$ cat config.mk
export PLATFORM = asap7
export DESIGN_NAME = pwm_capture_flat
export DESIGN_NICKNAME = d
export VERILOG_FILES = /design/src/rtl/pwm_pkg.sv /design/src/rtl/pwm_capture_if.sv /design/src/rtl/pwm_in_sync.sv /design/src/rtl/pwm_capture.sv /design/src/flat_wrapper.sv
export SDC_FILE = /design/constraint.sdc
export NUM_CORES = 1
export LEC_CHECK = 0
export ABC_CLOCK_PERIOD_IN_PS = 410
export BUFFER_PORTS_ARGS = -buffer_cell BUFx3_ASAP7_75t_R
export CORE_ASPECT_RATIO = 1.25
export CORE_MARGIN = 1.2
export CORE_UTILIZATION = 50
export CORNER = TC
export DETAILED_ROUTE_END_ITERATION = 16
export PLACE_DENSITY = 0.84
export SYNTH_ARGS = -nofsm -noshare
export SYNTH_HDL_FRONTEND = slang
export SYNTH_SLANG_ARGS = --single-unit
$ cat constraint.sdc
# times in ps, capacitances in fF
create_clock -name clk -period 410 [get_ports clk]
set_input_delay 41 -clock clk [delete_from_list [all_inputs] [get_ports clk]]
set_output_delay 41 -clock clk [all_outputs]
set_load 1 [all_outputs]
$ cat src/rtl/pwm_pkg.sv
// rtl/pwm_pkg.sv - shared constants and capture state type for the PWM blocks
//
// Purpose : common defaults and the input-capture FSM state encoding, shared
//           by the capture top, its interface and the pad synchronizer.
// Ports   : none (package)
package pwm_pkg;

  // Default width of prescaler, period and high-time counters/results.
  localparam int PWM_CNT_WIDTH = 8;

  // Default depth of the pad-input synchronizer (must be 2 or more).
  localparam int PWM_SYNC_STAGES = 2;

  // Input-capture states:
  //   IDLE - disabled, nothing tracked
  //   ARM  - enabled, waiting for the first rising edge to start a period
  //   HIGH - inside the high phase of a measured period
  //   LOW  - inside the low phase of a measured period
  typedef enum logic [1:0] {
    IDLE = 2'd0,
    ARM  = 2'd1,
    HIGH = 2'd2,
    LOW  = 2'd3
  } capture_state_e;

endpackage

$ cat src/rtl/pwm_capture_if.sv
// rtl/pwm_capture_if.sv - control inputs and measurement results of pwm_capture
//
// Purpose : groups the capture block's control, pad input and result nets.
// Signals : enable      - capture enable; low forces the block idle
//           prescaler   - one tick every prescaler+1 clocks
//           pwm_in      - asynchronous PWM level from the input pad
//           period_meas - ticks from one rising edge to the next
//           high_meas   - ticks from rising edge to falling edge
//           meas_valid  - one-cycle strobe, new results present
//           timeout     - one-cycle strobe, period counter saturated
// Modports: master - the side that drives control and consumes results
//           slave  - the capture block itself
interface pwm_capture_if
  import pwm_pkg::*;
#(
  parameter int CNT_WIDTH = PWM_CNT_WIDTH
);

  logic                 enable;
  logic [CNT_WIDTH-1:0] prescaler;
  logic                 pwm_in;
  logic [CNT_WIDTH-1:0] period_meas;
  logic [CNT_WIDTH-1:0] high_meas;
  logic                 meas_valid;
  logic                 timeout;

  modport master (
    output enable,
    output prescaler,
    output pwm_in,
    input  period_meas,
    input  high_meas,
    input  meas_valid,
    input  timeout
  );

  modport slave (
    input  enable,
    input  prescaler,
    input  pwm_in,
    output period_meas,
    output high_meas,
    output meas_valid,
    output timeout
  );

endinterface

$ cat src/rtl/pwm_in_sync.sv
// rtl/pwm_in_sync.sv - pad-input synchronizer with registered edge strobes
//
// Purpose : brings an asynchronous pad level into the clk domain through a
//           SYNC_STAGES flop chain, then an edge-detect register producing
//           one-cycle rise/fall strobes. Usable for any pad input.
// Ports   : clk   - core clock
//           reset - synchronous, active-high reset
//           din   - asynchronous input level
//           level - synchronized level (edge-detect register)
//           rise  - one-cycle strobe, level went 0 -> 1
//           fall  - one-cycle strobe, level went 1 -> 0
module pwm_in_sync
  import pwm_pkg::*;
#(
  parameter int SYNC_STAGES = PWM_SYNC_STAGES
) (
  input  logic clk,
  input  logic reset,
  input  logic din,
  output logic level,
  output logic rise,
  output logic fall
);

  logic [SYNC_STAGES-1:0] sync_q;
  logic                   sync_out;

  assign sync_out = sync_q[SYNC_STAGES-1];

  // The strobes are registered so every downstream consumer sees flop
  // outputs only; this adds one clock to the pad-to-strobe latency.
  always_ff @(posedge clk) begin
    if (reset) begin
      sync_q <= '0;
      level  <= 1'b0;
      rise   <= 1'b0;
      fall   <= 1'b0;
    end else begin
      sync_q <= {sync_q[SYNC_STAGES-2:0], din};
      level  <= sync_out;
      rise   <= sync_out & ~level;
      fall   <= ~sync_out & level;
    end
  end

endmodule

$ cat src/rtl/pwm_capture.sv
// rtl/pwm_capture.sv - PWM input capture: period and high time in prescaled ticks
//
// Purpose : measures an external PWM waveform. Each completed cycle reports
//           period_meas/high_meas with a one-cycle meas_valid strobe; a
//           period that overflows the counter gives a one-cycle timeout.
// Ports   : clk   - core clock
//           reset - synchronous, active-high reset
//           bus   - pwm_capture_if.slave: enable, prescaler, pwm_in in;
//                   period_meas, high_meas, meas_valid, timeout out
module pwm_capture
  import pwm_pkg::*;
#(
  parameter int CNT_WIDTH   = PWM_CNT_WIDTH,
  parameter int SYNC_STAGES = PWM_SYNC_STAGES
) (
  input  logic         clk,
  input  logic         reset,
  pwm_capture_if.slave bus
);

  localparam logic [CNT_WIDTH-1:0] CNT_MAX = '1;
  localparam logic [CNT_WIDTH-1:0] CNT_ONE = CNT_WIDTH'(1);

  // The synchronized level is available for other pad users; capture
  // itself works purely from the edge strobes.
  logic unused_level;
  logic rise;
  logic fall;

  pwm_in_sync #(
    .SYNC_STAGES(SYNC_STAGES)
  ) u_pwm_in_sync (
    .clk  (clk),
    .reset(reset),
    .din  (bus.pwm_in),
    .level(unused_level),
    .rise (rise),
    .fall (fall)
  );

  capture_state_e       state_q, state_d;
  logic [CNT_WIDTH-1:0] pcnt_q, pcnt_d, pcnt_run;
  logic [CNT_WIDTH-1:0] cnt_q, cnt_d, cnt_run;
  logic [CNT_WIDTH-1:0] high_q, high_d;
  logic [CNT_WIDTH-1:0] period_meas_q, period_meas_d;
  logic [CNT_WIDTH-1:0] high_meas_q, high_meas_d;
  logic                 meas_valid_q, meas_valid_d;
  logic                 timeout_q, timeout_d;
  logic                 tick;
  logic                 saturate;

  // Tick and free-running counter updates. A rising edge realigns the
  // prescaler phase: the rise cycle itself is the first clock of the new
  // span, so it only ticks when every clock is a tick. This makes a span
  // of N clocks count exactly floor(N/(prescaler+1)) ticks.
  always_comb begin : tick_gen
    tick     = 1'b0;
    pcnt_run = pcnt_q;
    cnt_run  = cnt_q;
    if (rise) begin
      tick     = (bus.prescaler == '0);
      pcnt_run = tick ? '0 : CNT_ONE;
      cnt_run  = tick ? CNT_ONE : '0;
    end else begin
      tick     = (pcnt_q == bus.prescaler);
      pcnt_run = tick ? '0 : pcnt_q + CNT_ONE;
      cnt_run  = cnt_q + (tick ? CNT_ONE : '0);
    end
  end

  // The next tick would wrap the period counter. A rise in the same cycle
  // wins, so a published period can reach CNT_MAX but never wraps.
  assign saturate = !rise && tick && (cnt_q == CNT_MAX);

  always_comb begin : fsm_next
    state_d       = state_q;
    pcnt_d        = pcnt_run;
    cnt_d         = cnt_run;
    high_d        = high_q;
    period_meas_d = period_meas_q;
    high_meas_d   = high_meas_q;
    meas_valid_d  = 1'b0;
    timeout_d     = 1'b0;

    if (!bus.enable) begin
      state_d = IDLE;
      pcnt_d  = '0;
      cnt_d   = '0;
    end else begin
      case (state_q)
        IDLE: begin
          state_d = ARM;
          pcnt_d  = '0;
          cnt_d   = '0;
        end

        // First edge only starts a period; cnt_run already holds the
        // restarted count for the rise cycle.
        ARM: begin
          if (rise) begin
            state_d = HIGH;
          end else begin
            cnt_d = '0;
          end
        end

        // A rise while still HIGH means the low phase was too short to be
        // sampled: report the whole period as high time.
        HIGH: begin
          if (rise) begin
            period_meas_d = cnt_q;
            high_meas_d   = cnt_q;
            meas_valid_d  = 1'b1;
          end else if (saturate) begin
            timeout_d = 1'b1;
            cnt_d     = '0;
            state_d   = ARM;
          end else if (fall) begin
            high_d  = cnt_q;
            state_d = LOW;
          end
        end

        LOW: begin
          if (rise) begin
            period_meas_d = cnt_q;
            high_meas_d   = high_q;
            meas_valid_d  = 1'b1;
            state_d       = HIGH;
          end else if (saturate) begin
            timeout_d = 1'b1;
            cnt_d     = '0;
            state_d   = ARM;
          end
        end

        default: begin
          state_d = IDLE;
        end
      endcase
    end
  end

  always_ff @(posedge clk) begin
    if (reset) begin
      state_q       <= IDLE;
      pcnt_q        <= '0;
      cnt_q         <= '0;
      high_q        <= '0;
      period_meas_q <= '0;
      high_meas_q   <= '0;
      meas_valid_q  <= 1'b0;
      timeout_q     <= 1'b0;
    end else begin
      state_q       <= state_d;
      pcnt_q        <= pcnt_d;
      cnt_q         <= cnt_d;
      high_q        <= high_d;
      period_meas_q <= period_meas_d;
      high_meas_q   <= high_meas_d;
      meas_valid_q  <= meas_valid_d;
      timeout_q     <= timeout_d;
    end
  end

  assign bus.period_meas = period_meas_q;
  assign bus.high_meas   = high_meas_q;
  assign bus.meas_valid  = meas_valid_q;
  assign bus.timeout     = timeout_q;

endmodule

$ cat src/flat_wrapper.sv
// flat-port wrapper written by rule: the top's interface ports become plain ports
module pwm_capture_flat import pwm_pkg::*;
#(
  parameter int CNT_WIDTH   = PWM_CNT_WIDTH,
  parameter int SYNC_STAGES = PWM_SYNC_STAGES
)
  (clk, reset, bus_enable, bus_prescaler, bus_pwm_in, bus_period_meas, bus_high_meas, bus_meas_valid, bus_timeout);
  pwm_capture_if #(.CNT_WIDTH(CNT_WIDTH)) bus_i ();
  input  logic clk;
  input  logic reset;
  input wire logic [$bits(bus_i.enable)-1:0] bus_enable;
  input wire logic [$bits(bus_i.prescaler)-1:0] bus_prescaler;
  input wire logic [$bits(bus_i.pwm_in)-1:0] bus_pwm_in;
  output wire logic [$bits(bus_i.period_meas)-1:0] bus_period_meas;
  output wire logic [$bits(bus_i.high_meas)-1:0] bus_high_meas;
  output wire logic [$bits(bus_i.meas_valid)-1:0] bus_meas_valid;
  output wire logic [$bits(bus_i.timeout)-1:0] bus_timeout;
  assign bus_i.enable = bus_enable;
  assign bus_i.prescaler = bus_prescaler;
  assign bus_i.pwm_in = bus_pwm_in;
  assign bus_period_meas = bus_i.period_meas;
  assign bus_high_meas = bus_i.high_meas;
  assign bus_meas_valid = bus_i.meas_valid;
  assign bus_timeout = bus_i.timeout;
  pwm_capture #(.CNT_WIDTH(CNT_WIDTH), .SYNC_STAGES(SYNC_STAGES)) u_core (.clk(clk), .reset(reset), .bus(bus_i));
endmodule
**Word-level counts from Yosys, hierarchy flattened**

Index checks and enable logic that the tools add are counted.

- Register bits: 49
- Bits in latches: 0
- RAM bits: 0
- Memory bits (read-only): 0
- Input port bits: 12
- Output and inout port bits: 18
- Logic and storage cells: 71
- Memories kept: 0

- Add/subtract/negate cells: 2
- Multipliers: 0
- Div/mod/pow operators: 0
- Order comparisons: 0
- Equal/unequal tests: 11
- Shifts and indexed selects: 0
- Multiplexer cells: 23
- Bitwise logic cells: 8
- Reductions and logical operators: 15

Operator list:

| kind | number |
|---|---|
| two-way mux 8 bit | 8 |
| case mux 8 bit (3 select lines) | 1 |
| case mux 8 bit (2 select lines) | 1 |
| two-way mux 2 bit | 6 |
| adder 8 x 1 -> 8 bit, second input constant | 1 |
| adder 8 bit | 1 |
| == test 8 bit | 1 |
| == test 8 bit, second input constant | 1 |
| zero test 8 bit | 1 |
| != test 2 bit, second input constant | 4 |
| case mux 2 bit (4 select lines) | 1 |
| AND reduction 4 bit | 2 |
| two-way mux 1 bit | 6 |
| != test 3 x 2 -> 1 bit, second input constant | 2 |
| NOT 1 bit | 6 |
| OR reduction 3 bit | 2 |
| AND reduction 5 bit | 1 |
| == test 2 bit, second input constant | 2 |
| OR reduction 2 bit | 2 |
| OR reduction 4 bit | 1 |
| AND reduction 3 bit | 1 |
| AND 1 bit | 2 |
| == test 2 x 1 -> 1 bit, second input constant | 1 |
| logical AND 1 bit | 2 |
| other kinds (3) | 3 |

**Logic depth before layout (Yosys ltp)**

Gate-level depths: netlist of the first run.

- Word-level depth: 7
- Mapped depth: 6
- Gate-level depth less buffers: 5

**Cells and area by module**

From an unflattened synthesis of the first run, not the netlist that was laid out.

- Cells, all modules: 229
- Area, all modules: 32.630 sq um

Modules (own cells, without submodules):

| module | times used | cells an instance | area each (sq um) | seq. area each (sq um) |
|---|---|---|---|---|
| pwm_capture | 1 | 215 | 30.370 | 12.830 |
| pwm_in_sync | 1 | 14 | 2.260 | 1.458 |

**Worst setup path after synthesis of the first run**

No wires, ideal clock.

- Kind: register -> register
- Start point: register u_core.cnt_q[3]
- End point: register u_core.cnt_q[5]
- Setup time: 6.8 ps
- Arrival: 261.2 ps
- Required time: 403.2 ps
- Path slack: 142.0 ps
- Cell stages (with the launch flop): 6
- Buffers on the path: 0
- Period minus slack after synthesis: 268.0 ps
- Path through: DFFHQNx1 > OR4x1 > OR5x1 > OR3x2 > AND2x4 > OA211x2

- Longest elaborated chain between the ends: 5
- Elaborated cells between the ends (all ways): 8
- Classes of those cells: add/sub: 1; eq/ne: 1; mux: 5; reduce/logical: 1

RTL lines:

| element | line | text |
|---|---|---|
| start, declared | pwm_capture.sv:43 | `logic [CNT_WIDTH-1:0] cnt_q, cnt_d, cnt_run;` |
| start signal, assigned | pwm_capture.sv:157 | `cnt_q <= cnt_d;` |
| adder 8 bit / == test 8 bit (equally long branches) | pwm_capture.sv:67, pwm_capture.sv:73 |  |
| two-way mux 8 bit / logical AND 1 bit (equally long branches) | pwm_capture.sv:60, pwm_capture.sv:73 |  |
| two-way mux 8 bit | pwm_capture.sv:114, pwm_capture.sv:130 |  |
| two-way mux 8 bit | pwm_capture.sv:110 | `if (rise) begin` |
| case mux 8 bit (3 select lines) (*) | pwm_capture.sv:90 | `case (state_q)` |

Every way passes the cells marked *; elsewhere a longest branch is shown, timed or not.
A chain may end at the register's enable or synchronous reset.

**Worst setup path after layout of the first run**

- Start point: register u_core.state_q[1]
- End point: register u_core.high_meas_q[4] (netlist: u_core.bus.high_meas[4])

- Longest elaborated chain between the ends: 3
- Elaborated cells between the ends (all ways): 7
- Classes of those cells: eq/ne: 4; mux: 1; reduce/logical: 2

RTL lines:

| element | line | text |
|---|---|---|
| start, declared | pwm_capture.sv:41 | `capture_state_e state_q, state_d;` |
| start signal, assigned | pwm_capture.sv:155 | `state_q <= state_d;` |
| == test 2 bit | pwm_capture.sv:90 |  |
| != test 2 bit (no source line) / nonzero test 2 bit (equally long branches) | -- |  |
| AND reduction 4 bit (no source line) | -- |  |
| end signal, assigned | pwm_capture.sv:160 | `high_meas_q <= high_meas_d;` |
| end, declared | pwm_capture.sv:46 | `logic [CNT_WIDTH-1:0] high_meas_q, high_meas_d;` |

Parallel ways exist; a longest one is shown, timed or not.

==> flow_summary.ini, run 1 <==
[run_status]
status = finished clean

[yosys]
synth.cell_area_um2 = 31.74
synth_fp_nets = 240
synthTopCellsByArea = DFFHQNx1 (45%), OA211x2 (7.3%), OR3x1 (4.7%)
synth.avg_cell_area_um2 = 0.1392
yosysSeqAreaShare_pct = 45.02
synth_top_area_share_pct = 45.02
postSynthCellCount = 228
ys_warn_count = 1
yosysUniqueCellTypes = 29
yosysTopAreaCell = DFFHQNx1
ys_ff_latch = 49

[job]
cap_violations = 0

[die]
core_um2 = 61.12
start_util_pct = 51.93
rows = 32
die_h_um = 11.31
io_pins = 30
die_x_um = 9.526
dieArea_um2 = 107.7

[cts]
cts-htree-levels = 2
cts_buffers = 5
clk_latency_ps = 56
clkTransAtPathRegs_ps = 45
cts_buffer_depth = 2
clkSinkCount = 49
cts_tree = done
cts_root_buf = BUFx2

[worst_setup_path]
worst_ep_arrival_time_ps = 362
path_class = reg2reg
path_cells = INVx1 -> AND3x1 -> OA211x2 -> AOI211x1
max_stage_delay_ps = 96
crit_family = flip-flops
worst-path-buf-inv = 1
slowest_stage = DFFHQNx1
cp-start-kind = register
cp_data_required_time_ps = 452
crit_fanout = 25
worstSetupEndpointType = register

[layout]
diodes = 0
utilization_pct = 58.78
drive_gt1_share_pct = 33.86
area_growth_syn_to_layout_pct = 13.18
nets = 266

[place]
gp_congestion = 0.4958
port-buffer-count = 29
dp.final_hpwl_um = 373.5

[grt]
grt_usage_pct = 5.879
grt_pass1_wl_um = 819
grt_max_degree = 26
grt_overflow_total = 0
grt_pass1_vias = 1898

[route]
drt_iter0_markers = 50
vias = 1998
route.detailed.drc = 0
routed_wirelength_um = 499
viasPerCell = 6.283
drtAntennaViolNets = 0
first_pass_iters = 3
wire_per_inst_um = 1.569

[sta]
final.setup.tns_ps = 0
rsz0062_at_grt = false
finalClockSkew_ps = 5.646
fin_crit_sh_pct = 77.90
fmax_mhz = 3131
tightest_slew_ps = 165.0
setup_viol_count_final = 0
slew_headroom_pct = 48.45
period_minus_slack_ps = 319.4
finalHoldViolations = 0
drv_slew = 0

[pwr]
peakVddDrop_uv = 2212
power.leakage_nw = 32.89
p_per_area_nw_per_um2 = 6199

[hold_path]
worstHoldPathType = in2reg
through the flow:
step	power (mW)	area, µm²	hold WS (ps)	worst slack, ps	instances
final	0.2227	35.93	10.00	90.60	318
after global routing	0.2277	35.93	7.314	73.51	318
after CTS	0.2230	35.93	9.490	90.41	318
after detailed placement	0.1616	35.21	49.92	97.72	310
after global placement	0.1614	35.21	49.74	102.6	310
after floorplan	0.1581	31.74	47.05	142.0	228
timing repair:
| action | 4_1_cts | 5_1_grt |
|---|---|---|
| hold buffers | 1 | 0 |
| resized for setup | 0 | 0 |
| setup buffers | 0 | 0 |
| endpoints found under the hold margin | 1 | 0 |
cells in the final DEF, fill, tap and decap left out:
| cell type | synthesis | routed |
|---|---|---|
| AND2x2 | 7 | 7 |
| AND2x4 | 1 | 1 |
| AND3x1 | 13 | 13 |
| AND4x1 | 1 | 1 |
| AND5x1 | 1 | 1 |
| AO21x1 | 10 | 10 |
| AO22x1 | 1 | 1 |
| AOI211x1 | 8 | 8 |
| AOI21x1 | 9 | 9 |
| BUFx10 | 0 | 1 |
| BUFx2 | 8 | 6 |
| BUFx3 | 1 | 29 |
| DFFHQNx1 | 49 | 49 |
| INVx1 | 26 | 26 |
| INVx3 | 0 | 1 |
| NAND2x1 | 15 | 15 |
| NAND2x2 | 1 | 1 |
| NOR2x1 | 4 | 4 |
| OA211x2 | 20 | 20 |
| OA21x2 | 1 | 1 |
| OAI21x1 | 4 | 4 |
| OR2x2 | 5 | 5 |
| OR3x1 | 17 | 17 |
| OR3x2 | 1 | 1 |
| OR4x1 | 9 | 9 |
| OR4x2 | 1 | 1 |
| OR5x1 | 1 | 1 |
| XNOR2x2 | 8 | 8 |
| XOR2x2 | 4 | 4 |
path summary, 6_finish.rpt:
kind / startpoint / to / slack [ps] / depth (start not counted)
min reg2reg: u_core.u_pwm_in_sync.sync_q[0] / u_core.u_pwm_in_sync.sync_q[1] / 50 / 1
max: u_core.state_q[1] / u_core.bus.high_meas[4] / 91 / 4
max reg2reg: u_core.state_q[1] / u_core.bus.high_meas[4] / 91 / 4
min: reset / u_core.bus.high_meas[3] / 10 / 2
metal layers:
layer / global-route usage (%) / share of wire, % / vias up / wire (µm)
M7: 0 / 0 / - / 0
M6: 0 / 0 / 0 / 0
M5: 1.825 / 2.0 / 0 / 10
M4: 2.227 / 8.4 / 13 / 42
M3: 12.37 / 51 / 87 / 255
M2: 12.11 / 38 / 1060 / 190
M1: - / - / 838 / -
logic make-up (layout without fill, tap and decap cells):
family / Yosys count / after routing / share of synthesized area [%]
xor+xnor: 12 / 12 / 6.063
buf+inv: 37 / 63 / 6.523
simple gates: 77 / 77 / 22.37
flops: 49 / 49 / 45.02
compound gates: 53 / 53 / 20.03
flip-flops by register name, summed over array words and instances (netlist names), 2 cells and up:
register / count
u_core.bus.high_meas: 8
u_core.u_pwm_in_sync.sync_q: 2
u_core.bus.period_meas: 8
u_core.cnt_q: 8
u_core.high_q: 8
u_core.pcnt_q: 8
u_core.state_q: 2
synthesized netlist by cell type, drive strengths merged:
cell	n
DFFHQN	49
INV	26
OA211	20
OR3	18
NAND2	16
AND3	13
BUF	11
AO21	10
OR4	10
AOI21	9
AND2	8
AOI211	8
XNOR2	8
OR2	5
NOR2	4
OAI21	4
XOR2	4
AND4	1
AND5	1
AO22	1
OA21	1
OR5	1
power breakdown:
part           total [mW]  internal, mW  switching, mW
Clock              0.0674        0.0238         0.0437
Sequential          0.143         0.141        0.00167
Combinational      0.0125       0.00677        0.00573
layout make-up:
class | count | area [µm²]
clock inverters | 1 | 0.07290
multi-input cells | 142 | 15.38
clock buffers | 6 | 0.5686
repair buffers | 30 | 2.610
fillers | 305 | 25.19
flip-flops and latches | 49 | 14.29
inverters | 26 | 1.137
well taps | 64 | 1.866
Power figures use the tool's default switching activity.
==> inputs of run 2 (changes only) <==
--- a/config.mk
+++ b/config.mk
@@ -5,7 +5,7 @@
 export SDC_FILE = /design/constraint.sdc
 export NUM_CORES = 1
 export LEC_CHECK = 0
-export ABC_CLOCK_PERIOD_IN_PS = 410
+export ABC_CLOCK_PERIOD_IN_PS = 300
 export BUFFER_PORTS_ARGS = -buffer_cell BUFx3_ASAP7_75t_R
 export CORE_ASPECT_RATIO = 1.25
 export CORE_MARGIN = 1.2
==> constraint.sdc (replaced) <==
# times in ps, capacitances in fF
create_clock -name clk -period 300 [get_ports clk]
set_input_delay 30 -clock clk [delete_from_list [all_inputs] [get_ports clk]]
set_output_delay 30 -clock clk [all_outputs]
set_load 1 [all_outputs]
==> flow_summary.ini, run 2 (synthesis results as in run 1) <==
[run_status]
status = finished clean

[grt]
grt_max_degree = 26
grt_pass1_wl_um = 885
grt_usage_pct = 6.304
grt_overflow_total = 0
grt_pass1_vias = 2035

[sta]
setup_viol_count_final = 0
final.setup.tns_ps = 0
period_minus_slack_ps = 284.2
tightest_slew_ps = 82.22
slew_headroom_pct = 74.31
drv_slew = 0
fmax_mhz = 3519
fin_crit_sh_pct = 94.74
finalHoldViolations = 0
rsz0062_at_grt = false
finalClockSkew_ps = 6.237

[pwr]
p_per_area_nw_per_um2 = 9608
p_sw_uw = 72.89
total_power_uw = 362.3
seqPwrFrac_pct = 53.6
clockPowerShare_pct = 41.0
p_int_uw = 289.3
power.leakage_nw = 36.21
p_comb_share_pct = 5.4
peakVddDrop_uv = 3034
switching_share_pct = 20.12

[layout]
mostFrequentLayoutCells = DFFHQNx1 (49), BUFx3 (40), INVx1 (26)
diodes = 0
drive_gt1_share_pct = 37.31
area_growth_syn_to_layout_pct = 18.79
nets = 279
layout_commonest_cell = DFFHQNx1

[die]
die_h_um = 11.31
rows = 32
die_x_um = 9.526
start_util_pct = 51.93
core_um2 = 61.12
dieArea_um2 = 107.7
io_pins = 30

[job]
cap_violations = 0

[cts]
cts_buffers = 5
cts-htree-levels = 2
cts_root_buf = BUFx2
clkTransAtPathRegs_ps = 45
cts.repair.resized = 0
cts_tree = done
clk_latency_ps = 57
clkSinkCount = 49
cts_buffer_depth = 2

[worst_setup_path]
regToRegSetupSlack_ps = 16
worst_ep_arrival_time_ps = 340
reg2reg_from = u_core.cnt_q[2]
crit_fanout = 6
r2r_cells = 5
path_class = reg2reg
max_stage_delay_ps = 78
slowest_stage = DFFHQNx1
cp_data_required_time_ps = 356
cp-start-kind = register
worstSetupEndpointType = register
rr_endpoint = u_core.cnt_q[5]
path_cells = OR4x1 -> OR5x1 -> OR3x2 -> AND2x4 -> OA211x2

[route]
routed-wl-m3_um = 267
route.detailed.drc = 0
viasPerCell = 6.265
drt_iter0_markers = 47
first_pass_iters = 4
drt-m2-wl_um = 178
routed_wirelength_um = 512
drtAntennaViolNets = 0
vias = 2080
wire_per_inst_um = 1.542
route.m4.wl_um = 52

[place]
port-buffer-count = 29
dp.final_hpwl_um = 404.8
gp_congestion = 0.5021

[hold_path]
hold_depth = 2
min_from = bus_enable
worstHoldPathType = in2reg
hold_end = u_core.state_q[0]
## run 2: cell count changes in the layout (fill, tap and decap cells not counted)
| cell | previous run | this run |
|---|---|---|
| BUFx2 | 6 | 9 |
| INVx3 | 1 | 0 |
| BUFx3 | 29 | 40 |
| BUFx24 | 0 | 2 |
| BUFx10 | 1 | 0 |
## run 2: power groups by stage
stage | Sequential, mW | Combinational [mW] | Clock, mW
after floorplan | 0.203 | 0.0131 | 0
after global placement | 0.203 | 0.0188 | 0
after detailed placement | 0.203 | 0.0188 | 0
after CTS | 0.194 | 0.0196 | 0.150
after global routing | 0.194 | 0.0206 | 0.153
final | 0.194 | 0.0197 | 0.149
## run 2: through the flow
stage	hold WS, ps	setup WS [ps]	cell area, µm²	util (%)	std cells
after CTS	3.540	17.21	37.70	61.69	332
after detailed placement	50.27	23.38	36.17	59.18	321
final	5.448	15.79	37.70	61.69	332
after floorplan	36.05	32.03	31.74	-	228
after global placement	49.49	28.63	36.17	59.18	321
after global routing	2.636	9.606	37.70	61.69	332
## run 2: timing repair
item                                   4_1_cts  5_1_grt
hold buffers                                 3        0
setup buffers                                0        0
endpoints found under the hold margin       11        0
## run 2: layer usage
metal	GRT usage (%)	part of all wire, %	vias up
M1	-	-	865
M2	11.96	35	1096
M3	14.12	52	106
M4	2.381	10	13
M5	1.944	2.5	0
M6	0	0	0
M7	0	0	-
## run 2: worst max-delay path by stage
stage / start / to / slack, ps / cells after the start
4_1_cts: u_core.pcnt_q[2] / u_core.cnt_q[7] / 17 / 5
5_1_grt: u_core.cnt_q[2] / u_core.cnt_q[5] / 10 / 5
3_3_place_gp: u_core.cnt_q[2] / u_core.cnt_q[5] / 29 / 5
2_1_floorplan: u_core.cnt_q[3] / u_core.cnt_q[5] / 32 / 5
3_5_place_dp: u_core.pcnt_q[2] / u_core.cnt_q[7] / 23 / 5
6_report: u_core.cnt_q[2] / u_core.cnt_q[5] / 16 / 5
## run 2: worst max-delay path: cells and delay by family (launching register included)
| kind | cells | cell delay, ps |
|---|---|---|
| simple gates | 4 | 169 |
| compound gates | 1 | 35 |
| flops | 1 | 78 |
## run 2: area by class of cell
cell class | instances | area, µm²
timing repair buffer | 43 | 3.718
sequential | 49 | 14.29
clock buffer | 8 | 1.312
tap | 64 | 1.866
multi-input combinational | 142 | 15.38
fill | 320 | 23.42
inverter | 26 | 1.137
